`src/rtl/pc_fetch.sv`:
```
// PC_FETCH: program counter and instruction fetch address sequencer.
// Optional perf counters are built when PC_FETCH_PERF_EN is defined.
module pc_fetch #(
   parameter logic [31:0] RESET_PC = 32'h0000_0000
) (
   input  logic        CLK,
   input  logic        RST,
   input  logic        ihit,
   input  logic        stall,
   input  logic        redirect,
   input  logic [31:0] redirect_pc,
   input  logic        halt,
   output logic        iREN,
   output logic [31:0] imemaddr,
   output logic [31:0] PC,
   output logic [31:0] npc,
`ifdef PC_FETCH_PERF_EN
   output logic        flushed,
   output logic [31:0] fetch_count,
   output logic [31:0] flush_count
`else
   output logic        flushed
`endif
);

   typedef enum logic [1:0] {
      RUN        = 2'd0,
      REDIR_PEND = 2'd1,
      HALTED     = 2'd2
   } state_t;

   state_t      state;
   logic [31:0] pc_q;
   logic [31:0] pend_q;
   logic        active;
   logic        advance;
   logic [31:0] next_pc;

   // halt wins over everything, so it also suppresses the squash
   assign active  = (state != HALTED) && !halt;
   assign flushed = active && (redirect || state == REDIR_PEND);
   assign advance = active && ihit &&
                    (redirect || state == REDIR_PEND || !stall);

   always_comb begin
      next_pc = pc_q + 32'd4;
      if (redirect)
         next_pc = redirect_pc;
      else if (state == REDIR_PEND)
         next_pc = pend_q;
   end

   always_ff @(posedge CLK or posedge RST) begin
      if (RST) begin
         state  <= RUN;
         pc_q   <= RESET_PC;
         pend_q <= 32'h0;
      end else if (active) begin
         if (advance) begin
            pc_q  <= next_pc;
            state <= RUN;
         end else if (redirect) begin
            pend_q <= redirect_pc;
            state  <= REDIR_PEND;
         end
      end else if (halt) begin
         state <= HALTED;
      end
   end

`ifdef PC_FETCH_PERF_EN
   always_ff @(posedge CLK or posedge RST) begin
      if (RST) begin
         fetch_count <= 32'h0;
         flush_count <= 32'h0;
      end else begin
         if (advance)
            fetch_count <= fetch_count + 32'd1;
         if (flushed && ihit)
            flush_count <= flush_count + 32'd1;
      end
   end
`endif

   assign iREN     = (state != HALTED);
   assign PC       = pc_q;
   assign imemaddr = pc_q;
   assign npc      = pc_q + 32'd4;

endmodule
```
`config.mk`:
```
export PLATFORM = ihp-sg13g2
export DESIGN_NAME = pc_fetch
export DESIGN_NICKNAME = d
export VERILOG_FILES = /design/src/rtl/pc_fetch.sv
export SDC_FILE = /design/constraint.sdc
export NUM_CORES = 1
export LEC_CHECK = 0
export BUFFER_PORTS_ARGS = -buffer_cell sg13g2_buf_2
export CAP_MARGIN = 0
export CORE_ASPECT_RATIO = 0.8
export CORE_UTILIZATION = 35
export CTS_CLUSTER_DIAMETER = 30
export CTS_CLUSTER_SIZE = 6
export DETAILED_ROUTE_END_ITERATION = 8
export PLACE_DENSITY = 0.7
export SKIP_LAST_GASP = 1
export SYNTH_ARGS = -nofsm -noshare
export SYNTH_HDL_FRONTEND = slang
export SYNTH_SLANG_ARGS = --single-unit
```
`constraint.sdc`:
```
create_clock -name CLK -period 1.51 [get_ports CLK]
set_clock_uncertainty 0.2 [all_clocks]
set_input_delay 0 -clock CLK [delete_from_list [all_inputs] [get_ports CLK]]
set_output_delay 0 -clock CLK [all_outputs]
set_load 0.02 [all_outputs]
```
==> impl_summary.txt, run 1 <==
----------------------------------------------------
[Outcome]
  Outcome ... finished with violations
  Violations in the final reports ... fanout limit, setup timing

[STA]
  Max-slew violation count ... 0
  Worst path setup slack after routing ... -0.215 ns
  Worst-case headroom to the max-slew limit ... 88.4%
  Total of endpoints with negative setup slack in the final report ... 33
  Hold Slack ... 0.0490 ns
  Fmax achieved ... 580 MHz
  RSZ-0062 raised after global routing ... yes
  Max-fanout violation count ... 1
  Hold Violations, Final ... 0
  Period utilization ... 114%
  Transition time at the pin with the least slew margin ... 0.290 ns
  Tmin final ... 1.73 ns
  Post-route setup TNS ... -3.25 ns

[Floorplanning]
  Row cnt ... 35
  DIE HEIGHT ... 169 um
  Die Area ... 34200 um2
  Die span in x ... 203 um
  Number of well taps ... 0
  Core region area ... 22100 um2
  I/O pin count ... 136
  Starting density of the core ... 35.6%

[Finish]
  Ratio of cells with drive above 1 in the final layout ... 33.4%
  Finished Layout Cells ... 811
  Layout Nets ... 837
  Layout Area Growth over Synthesis ... 48.4%
  Antenna diodes ... 0

[Setup path]
  Required time of the critical path ... 1.31 ns
  Cell Chain, Critical Path ... and4_1, nand4_1, buf_4, nor4_2, buf_2, nand2_2, xnor2_1, buf_2
  Category of the worst setup path launch point ... flop
  Crit path buf inv count ... 3
  Worst reg2reg path startpoint ... PC[12]$_DFFE_PP0P_
  Path type of the worst setup path ... reg -> out
  Count of cells along the worst register-to-register path ... 10
  Slowest cell on the critical path ... sg13g2_dfrbpq_2
  Critical path's most frequent cell ... sg13g2_buf_2
  Reg-to-reg endpoint ... PC[31]$_DFFE_PP0P_
  Dominant delay contributor by cell family on the critical path ... simple AND/OR/NAND/NOR gates
  Delay of the slowest critical-path stage ... 0.20 ns
  Biggest fanout along the worst timing path ... 6
  Flop2flop setup slack ... -0.17 ns
  Kind of capture point of the worst setup path ... output port
  Data arrival, critical path ... 1.53 ns

[Power]
  Internal Power ... 4390 uW
  NetSw ... 1090 uW
  Proportion of power drawn by combinational gates ... 12.1%
  Clock share of power ... 42.0%
  Pwr Density ... 470 nW/um2
  Worst IR Drop VDD ... 4.79 mV
  Net switching share of the total power ... 19.8%
  Power share of the sequential group ... 46.0%
  Leakage Power ... 0.750 uW

[Synthesis]
  Share of the synthesized area in the top cell type ... 41.2%
  Synth area leader ... sg13g2_dfrbpq_1
  Number of flip-flops and latches in the synthesized netlist ... 66
  Sequential share of the synthesized area ... 41.2%
  Netlist Area Pre-Place ... 7860 um2
  Unique cell type count in the Yosys netlist ... 33
  Synthesized area divided by synthesized cell count ... 15.5 um2
  Net Count, Synth ... 546
  Top post-synthesis cells by area ... sg13g2_dfrbpq_1, sg13g2_mux2_1, sg13g2_buf_1, sg13g2_o21ai_1, sg13g2_nand2_1
  Synth Instances ... 508
  Synth warn ... 1

[Hold path]
  Hold crit path type ... in -> reg
  Count of cells along the worst hold path ... 4
  Worst Min Path Start ... redirect_pc[5]
  Min-Delay Endpoint ... pend_q[5]$_DFFE_PP0P_

[Detailed routing]
  Antenna Violating Nets Remaining ... 0
  Iteration-0 DRC count of the detailed router ... 367
  DRC violation count after routing ... 0
  Number of detailed-route iterations in the first pass ... 4
  Number of vias after detailed routing ... 4869
  Drt total wl ... 22800 um
  Routed length per instance ... 28.1 um
  Drt via density ... 6.00

[Placement]
  Final GP Congestion ... 0.547
  Post-placement cell count ... 662
  Number of port buffers ... 135
  HPWL reported at the end of detailed placement ... 16900 um

[Job]
  Number of max-capacitance violations reported ... 0

[Clock network]
  Clk pin slew, worst setup/hold paths ... 0.03 ns
  Clock insertion delay at the later pin of the skew report ... 0.30 ns
  Clock Tree Root ... sg13g2_buf_8
  Count of H-tree levels built during CTS ... 4
  TritonCTS buffer count ... 17
  Number of buffers on the longest clock path ... 2
  TritonCTS Sinks ... 66
  TritonCTS clock tree ... built

[Global routing]
  Number of global-route vias before repair ... 4877
  Wire length of the first global-routing pass ... 34100 um
  Total Routing Usage GR ... 8.75%
  Largest net degree at the start of global routing ... 17
  Number of antenna violations at the first check in global routing ... 0
  Global-route congestion overflow total ... 0

----------------------------------------------------
[logic make-up (layout without fill, tap and decap cells)]
logic type / after synthesis / in the layout / share of synthesized area [%]
buf+inv: 104 / 407 / 11.5
flops: 66 / 66 / 41.2
mux: 37 / 37 / 8.55
compound gates: 97 / 97 / 12.7
simple gates: 177 / 177 / 21.0
xor+xnor: 27 / 27 / 4.99
[per-stage QoR]
stage	area (um2)	power [uW]	setup slack [ns]	utilization, %
after floorplan	7890	2890	-0.0797	-
after global placement	9120	3080	0.0159	41.3
after detailed placement	9120	3100	-0.0181	41.3
after CTS	11300	5480	-0.169	51.0
after global routing	11700	5630	-0.335	52.7
final	11700	5480	-0.215	52.7
[worst max path at each step]
stage | startpoint | endpoint | slack [ns] | cells after the start
after detailed placement | state[1]$_DFFE_PP0P_ | PC[11]$_DFFE_PP0P_ | -0.02 | 7
after floorplan | PC[7]$_DFFE_PP0P_ | PC[30]$_DFFE_PP0P_ | -0.08 | 7
final | PC[12]$_DFFE_PP0P_ | npc[30] | -0.22 | 8
after global routing | PC[12]$_DFFE_PP0P_ | npc[30] | -0.34 | 8
after CTS | PC[3]$_DFFE_PP0P_ | npc[29] | -0.17 | 7
after global placement | PC[6]$_DFFE_PP0P_ | PC[22]$_DFFE_PP0P_ | 0.02 | 6
[registers in the layout, summed over array words and instances (netlist names)]
signal	flops
pend_q	32
state	2
PC	32
[cell usage after synthesis]
cell and count:
sg13g2_dfrbpq_1 66, sg13g2_buf_1 60, sg13g2_o21ai_1 41, sg13g2_nand2_1 39, sg13g2_mux2_1 37, sg13g2_inv_1 21
sg13g2_nor3_1 21, sg13g2_nand3_1 20, sg13g2_a21oi_1 19, sg13g2_xnor2_1 19, sg13g2_a22oi_1 18, sg13g2_nand4_1 17
sg13g2_nor2b_1 16, sg13g2_nor2_1 14, sg13g2_nor4_1 11, sg13g2_a221oi_1 10, sg13g2_a21o_1 9, sg13g2_buf_2 9
sg13g2_and2_1 8, sg13g2_buf_8 8, sg13g2_xor2_1 8, sg13g2_nand2b_1 7, sg13g2_buf_4 6, sg13g2_or2_1 5
sg13g2_and3_1 4, sg13g2_and4_1 4, sg13g2_nand3b_1 3, sg13g2_or3_1 2, sg13g2_or4_1 2, sg13g2_nor2_2 1
sg13g2_nor4_2 1, sg13g2_or3_2 1, sg13g2_or4_2 1
[tightest hold or removal path: cells and delay by family]
family	cells	cell delay [ns]
buffers and inverters	2	0.44
AO/OA/AOI/OAI	1	0.04
AND/OR/NAND/NOR	1	0.03
[power by group through the flow]
| stage | combinational [uW] | sequential (uW) | clock, uW |
|---|---|---|---|
| 5_1_grt | 717 | 2520 | 2390 |
| 6_report | 662 | 2520 | 2300 |
| 3_3_place_gp | 556 | 2530 | 0 |
| 3_5_place_dp | 566 | 2530 | 0 |
| 4_1_cts | 651 | 2510 | 2310 |
| 2_1_floorplan | 329 | 2560 | 0 |
[metal layers]
layer	up-vias	wire, um	share of wire, %	GRT usage (%)
Metal1	2399	-	-	-
Metal5	-	30	0.13	0
Metal3	179	10700	47	14.6
Metal2	2289	11000	48	21.0
Metal4	2	958	4.2	0.159
[cell usage in the layout, fill, tap and decap left out, types with 4 or more instances in the layout]
cell type and n:
sg13g2_nor4_1 4, sg13g2_xnor2_1 19, sg13g2_or2_1 4, sg13g2_nand3_1 20, sg13g2_nor2_1 13, sg13g2_and2_1 5
sg13g2_a21o_1 9, sg13g2_dfrbpq_1 55, sg13g2_dfrbpq_2 11, sg13g2_mux2_1 37, sg13g2_a22oi_1 18, sg13g2_nand2_2 7
sg13g2_dlygate4sd3_1 39, sg13g2_nor3_2 11, sg13g2_buf_16 16, sg13g2_a21oi_1 17, sg13g2_nand2_1 32, sg13g2_nor2b_1 15
sg13g2_xor2_1 8, sg13g2_nor3_1 10, sg13g2_nor4_2 8, sg13g2_nand2b_1 7, sg13g2_o21ai_1 41, sg13g2_buf_8 16
sg13g2_a221oi_1 10, sg13g2_buf_2 182, sg13g2_buf_4 4, sg13g2_buf_1 115, sg13g2_nand4_1 17, sg13g2_inv_1 34
[cell type report]
type / count / area (um2)
clock inverter: 14 / 76.2
sequential: 66 / 3250
inverter: 21 / 116
clock buffer: 17 / 749
multi-input combinational: 338 / 3930
timing repair buffer: 355 / 3530
fill: 1226 / 10400
[what timing repair did]
item                       in CTS  in global routing
resized for setup              53                 47
cloned                          0                  0
pin swaps                      30                 30
setup buffers                  63                 39
setup endpoints to repair      28                 53
hold buffers                   39                  0
hold endpoints to repair       83                  0
Power figures use the tool's default switching activity.
==> run 2: changes to the inputs <==
CORE_UTILIZATION = 40   (was 35)
PLACE_DENSITY = 0.77   (was 0.7)
SKIP_CTS_REPAIR_TIMING = 1   (was unset)
==> impl_summary.txt, run 2 (same netlist as run 1, synthesis figures left out) <==
----------------------------------------------------
[Outcome]
  Outcome ... finished with violations
  Violations in the final reports ... fanout limit, setup timing

[STA]
  Fmax achieved ... 562 MHz (-3.0%)
  Hold Violations, Final ... 0 (unchanged)
  Tmin final ... 1.78 ns (+0.0541 ns)
  Worst path setup slack after routing ... -0.269 ns (-0.0541 ns)
  Worst-case headroom to the max-slew limit ... 85.0% (-3.4 points)
  Period utilization ... 118% (+3.6 points)
  Hold Slack ... 0.0566 ns (+0.00763 ns)
  Total of endpoints with negative setup slack in the final report ... 28 (-15%)
  Max-slew violation count ... 0 (unchanged)
  Max-fanout violation count ... 1 (unchanged)
  RSZ-0062 raised after global routing ... yes
  Transition time at the pin with the least slew margin ... 0.376 ns (+0.0865 ns)

[Global routing]
  Largest net degree at the start of global routing ... 17 (unchanged)
  Total Routing Usage GR ... 9.06% (+0.31 points)
  Wire length of the first global-routing pass ... 31900 um (-6.6%)
  Global-route congestion overflow total ... 0 (unchanged)
  Number of global-route vias before repair ... 4543 (-6.8%)
  Number of antenna violations at the first check in global routing ... 0 (unchanged)

[Finish]
  Layout Nets ... 804 (-3.9%)
  Ratio of cells with drive above 1 in the final layout ... 29.9% (-3.5 points)
  Finished Layout Cells ... 779 (-3.9%)
  Commonest non-fill, non-tap cell in the layout ... sg13g2_buf_2
  Antenna diodes ... 0 (unchanged)
  Layout Area Growth over Synthesis ... 43.1%
  Most frequent cells in the layout ... sg13g2_buf_2, sg13g2_buf_1, sg13g2_dfrbpq_1

[Floorplanning]
  DIE HEIGHT ... 160 um (-5.1%)
  Row cnt ... 32 (-8.6%)
  I/O pin count ... 136 (unchanged)
  Core region area ... 18900 um2 (-15%)
  Die Area ... 30700 um2 (-10%)
  Die span in x ... 192 um (-5.3%)
  Starting density of the core ... 41.6% (+6.1 points)
  Number of well taps ... 0 (unchanged)

[Detailed routing]
  Iteration-0 DRC count of the detailed router ... 303 (-17%)
  Antenna Violating Nets Remaining ... 0 (unchanged)
  Drt via density ... 6.06 (+0.86%)
  Drt total wl ... 22700 um (-0.34%)
  Routed length per instance ... 29.1 um (+3.8%)
  Number of vias after detailed routing ... 4717 (-3.1%)
  Number of detailed-route iterations in the first pass ... 5 (+1)
  DRC violation count after routing ... 0 (unchanged)

[Clock network]
  Clock Tree Root ... sg13g2_buf_8
  TritonCTS Sinks ... 66 (unchanged)
  Count of H-tree levels built during CTS ... 4 (unchanged)
  Clock insertion delay at the later pin of the skew report ... 0.29 ns (about the same)
  TritonCTS clock tree ... built
  Clk pin slew, worst setup/hold paths ... 0.03 ns (about the same)
  Number of buffers on the longest clock path ... 2 (unchanged)
  TritonCTS buffer count ... 17 (unchanged)

[Setup path]
  Required time of the critical path ... 1.31 ns (about the same)
  Kind of capture point of the worst setup path ... output port
  Category of the worst setup path launch point ... flop
  Data arrival, critical path ... 1.58 ns (+0.05 ns)
  Biggest fanout along the worst timing path ... 6 (unchanged)
  Path type of the worst setup path ... reg -> out

[Hold path]
  Hold crit path type ... in -> reg

[Placement]
  Number of port buffers ... 135 (unchanged)
  HPWL reported at the end of detailed placement ... 16600 um (-1.8%)
  Post-placement cell count ... 664 (+0.30%)
  Final GP Congestion ... 0.544 (-0.55%)

[Power]
  Pwr Density ... 486 nW/um2 (+3.5%)
  Total design power ... 5470 uW (-0.12%)
  Leakage Power ... 0.568 uW (-24%)
  Worst IR Drop VDD ... 18.0 mV (+280%)

[Job]
  Number of max-capacitance violations reported ... 0 (unchanged)

----------------------------------------------------
[run 2: critical path, cell delays in order (launching register included)]
cell and delay [ns]:
sg13g2_dfrbpq_2 0.21, sg13g2_and4_2 0.22, sg13g2_nand4_1 0.11, sg13g2_buf_2 0.15, sg13g2_buf_1 0.11, sg13g2_nor3_2 0.14, sg13g2_buf_1 0.11, sg13g2_xor2_1 0.11
sg13g2_buf_2 0.12
[run 2: power by group]
part	switching (uW)	internal, uW	total, uW
clock network	690	1620	2310
registers	48.0	2470	2520
logic	349	293	642
[run 2: metrics by stage]
step	util, %	setup slack [ns]	TNS, ns	area (um2)
after floorplan	-	-0.0797	-0.162	7890
after global placement	48.3	0.0611	0	9110
after detailed placement	48.3	-0.0176	-0.0292	9110
after CTS	52.7	-0.305	-3.60	9940
after global routing	59.6	-0.308	-6.56	11200
final	59.6	-0.269	-3.12	11200
[run 2: cell type report]
class / instances / area (um2)
Fill cell: 977 / 7620
Inverter: 21 / 116
Timing Repair Buffer: 322 / 3150
Clock inverter: 14 / 76.2
Sequential cell: 66 / 3250
Clock buffer: 18 / 757
Multi-Input combinational cell: 338 / 3900
[run 2: final timing paths]
check                                 startpoint                     end  slack [ns]  cells past startpoint
min in group asynchronous                    RST  pend_q[30]$_DFFE_PP0P_        0.14                      3
min                               redirect_pc[6]   pend_q[6]$_DFFE_PP0P_        0.06                      4
max                           PC[12]$_DFFE_PP0P_                 npc[24]       -0.27                      8
max reg2reg                    PC[4]$_DFFE_PP0P_      PC[22]$_DFFE_PP0P_       -0.08                     10
min reg2reg                pend_q[5]$_DFFE_PP0P_   pend_q[5]$_DFFE_PP0P_        0.11                      2
max in group asynchronous                    RST       PC[5]$_DFFE_PP0P_        0.49                      5
[run 2: routing by layer]
layer | wire [um] | global-route usage (%) | vias to the layer above
Metal1 | - | - | 2332
Metal4 | 1080 | 0.431 | 2
Metal5 | 12 | 0 | -
Metal3 | 10200 | 15.8 | 187
Metal2 | 11400 | 20.5 | 2196
==> run 3: changes to the inputs <==
==> constraint.sdc (replaced) <==
create_clock -name CLK -period 1.51 [get_ports CLK]
set_clock_uncertainty 0.2 [all_clocks]
set_input_delay 0.302 -clock CLK [delete_from_list [all_inputs] [get_ports CLK]]
set_output_delay 0.302 -clock CLK [all_outputs]
set_load 0.02 [all_outputs]
==> impl_summary.txt, run 3 (same netlist as run 1, synthesis figures left out) <==
----------------------------------------------------
[Floorplanning]
  Row cnt ... 32 (unchanged)
  Die Area ... 30700 um2 (unchanged)
  Starting density of the core ... 41.6% (unchanged)
  I/O pin count ... 136 (unchanged)
  DIE HEIGHT ... 160 um (unchanged)
  Core region area ... 18900 um2 (unchanged)
  Die span in x ... 192 um (unchanged)
  Number of well taps ... 0 (unchanged)

[Power]
  Pwr Density ... 488 nW/um2 (+0.36%)
  Worst IR Drop VDD ... 6.83 mV (-62%)
  Leakage Power ... 0.565 uW (-0.55%)

[Detailed routing]
  Number of vias after detailed routing ... 4673 (-0.93%)
  Metal2 layer wirelength in the final routing ... 11800 um (+3.7%)
  Drt total wl ... 22500 um (-0.60%)
  Antenna Violating Nets Remaining ... 0 (unchanged)
  Routed Metal4 length ... 778 um (-28%)
  Total Metal3 wirelength after detailed routing ... 9950 um (-2.6%)
  Drt via density ... 6.04 (-0.29%)
  Routed length per instance ... 29.1 um (about the same)
  DRC violation count after routing ... 0 (unchanged)
  Number of detailed-route iterations in the first pass ... 5 (unchanged)
  Highest signal layer in the routed design ... Metal5
  Iteration-0 DRC count of the detailed router ... 413 (+36%)

[Outcome]
  Outcome ... finished with violations
  Violations in the final reports ... fanout limit, setup timing

[Clock network]
  TritonCTS buffer count ... 17 (unchanged)
  Number of buffers on the longest clock path ... 2 (unchanged)
  TritonCTS clock tree ... built
  Clk pin slew, worst setup/hold paths ... 0.03 ns (about the same)
  Clock Tree Root ... sg13g2_buf_8
  TritonCTS Sinks ... 66 (unchanged)
  Clock insertion delay at the later pin of the skew report ... 0.30 ns (about the same)
  Count of H-tree levels built during CTS ... 4 (unchanged)

[Global routing]
  Number of global-route vias before repair ... 4674 (+2.9%)
  Global-route congestion overflow total ... 0 (unchanged)
  Wire length of the first global-routing pass ... 32900 um (+3.4%)
  Total Routing Usage GR ... 9.42% (+0.36 points)
  Number of antenna violations at the first check in global routing ... 0 (unchanged)
  Largest net degree at the start of global routing ... 17 (unchanged)

[Finish]
  Ratio of cells with drive above 1 in the final layout ... 34.9% (+5.0 points)
  Final design area excluding fillers ... 11200 um2 (-0.24%)
  Area occupied by multi-input gates ... 3900 um2 (unchanged)
  Most frequent cells in the layout ... sg13g2_buf_2, sg13g2_buf_1, sg13g2_dfrbpq_1
  Layout Nets ... 799 (-0.62%)
  # fillers ... 1006 (+3.0%)
  Antenna diodes ... 0 (unchanged)
  FF/Latch Area ... 3260 um2 (+0.33%)
  Commonest non-fill, non-tap cell in the layout ... sg13g2_buf_2
  Layout Area Growth over Synthesis ... 42.8%

[Placement]
  Setup WS pre-CTS ... -0.184 ns (-0.167 ns)
  DP Area ... 9720 um2 (+6.8%)
  HPWL reported at the end of detailed placement ... 17500 um (+5.5%)
  Final GP Congestion ... 0.538 (-1.2%)
  Number of port buffers ... 135 (unchanged)

[STA]
  Period utilization ... 131% (+13 points)
  Worst path setup slack after routing ... -0.471 ns (-0.202 ns)
  Fmax achieved ... 505 MHz (-10%)
  Tmin final ... 1.98 ns (+0.202 ns)
  Transition time at the pin with the least slew margin ... 0.254 ns (-0.122 ns)
  RSZ-0062 raised after global routing ... yes
  Hold Slack ... 0.0106 ns (-0.0460 ns)
  Max-fanout violation count ... 1 (unchanged)
  Worst-case headroom to the max-slew limit ... 89.9% (+4.9 points)
  Post-route setup TNS ... -9.48 ns (-6.36 ns)
  Hold Violations, Final ... 0 (unchanged)
  Max-slew violation count ... 0 (unchanged)
  Total of endpoints with negative setup slack in the final report ... 32 (+14%)

[Setup path]
  Delay of the slowest critical-path stage ... 0.24 ns (+0.02 ns)
  Kind of capture point of the worst setup path ... output port
  Crit path buf inv count ... 1 (-3)
  Data arrival, critical path ... 1.48 ns (-0.10 ns)
  Path type of the worst setup path ... reg -> out
  Biggest fanout along the worst timing path ... 4 (-2)
  Cell Chain, Critical Path ... nand4_1, or3_1, nor4_2, nand2_1, xnor2_1, buf_2
  Levels on crit path ... 6 (-2)
  Category of the worst setup path launch point ... flop
  Dominant delay contributor by cell family on the critical path ... simple AND/OR/NAND/NOR gates
  Count of cells along the worst register-to-register path ... 8 (-2)
  Required time of the critical path ... 1.01 ns (-0.30 ns)
  Slowest cell on the critical path ... sg13g2_nor4_2

[Hold path]
  Count of cells along the worst hold path ... 2 (-2)
  Hold crit path type ... in -> reg

[Job]
  Number of max-capacitance violations reported ... 0 (unchanged)

----------------------------------------------------
-- run 3: cell count changes in the layout (fill, tap and decap cells not counted), sizes merged --
cell,previous run,this run
dlygate4sd3,39,7
buf,301,328
-- run 3: through the flow --
step	util, %	cells	total power [uW]
after floorplan	-	508	2900
after global placement	51.5	713	3110
after detailed placement	51.5	713	3120
after CTS	55.9	745	5440
after global routing	59.5	774	5630
final	59.5	774	5480
-- run 3: cell type report --
| type | count | share of cell area (%) |
|---|---|---|
| sequential | 66 | 29.0 |
| timing repair buffer | 317 | 27.7 |
| multi-input combinational | 338 | 34.8 |
| clock inverter | 14 | 0.679 |
| inverter | 21 | 1.04 |
| clock buffer | 18 | 6.74 |
-- run 3: final timing paths --
check                                       from                endpoint  slack, ns
max reg2reg                   PC[13]$_DFFE_PP0P_      PC[31]$_DFFE_PP0P_      -0.09
min reg2reg                pend_q[6]$_DFFE_PP0P_   pend_q[6]$_DFFE_PP0P_       0.11
max                            PC[7]$_DFFE_PP0P_                 npc[30]      -0.47
min in group asynchronous                    RST  pend_q[23]$_DFFE_PP0P_       0.23
min                               redirect_pc[0]   pend_q[0]$_DFFE_PP0P_       0.01
max in group asynchronous                    RST   pend_q[1]$_DFFE_PP0P_       0.67
-- run 3: worst register-to-register path, stage by stage (launching register included) --
cell             delay [ns]
sg13g2_dfrbpq_2        0.19
sg13g2_and4_2          0.20
sg13g2_buf_2           0.10
sg13g2_and4_1          0.17
sg13g2_buf_2           0.10
sg13g2_nand3_1         0.11
sg13g2_buf_2           0.12
sg13g2_a21o_1          0.11
sg13g2_a221oi_1        0.15
-- run 3: power by group --
group	switching [uW]	internal, uW
logic	359	281
clock network	701	1620
registers	42.1	2470
-- run 3: layer usage --
layer | vias to the layer above | global-route usage (%)
Metal1 | 2320 | -
Metal3 | 163 | 15.4
Metal2 | 2186 | 23.0
Metal4 | 4 | 0.0861
Metal5 | - | 0
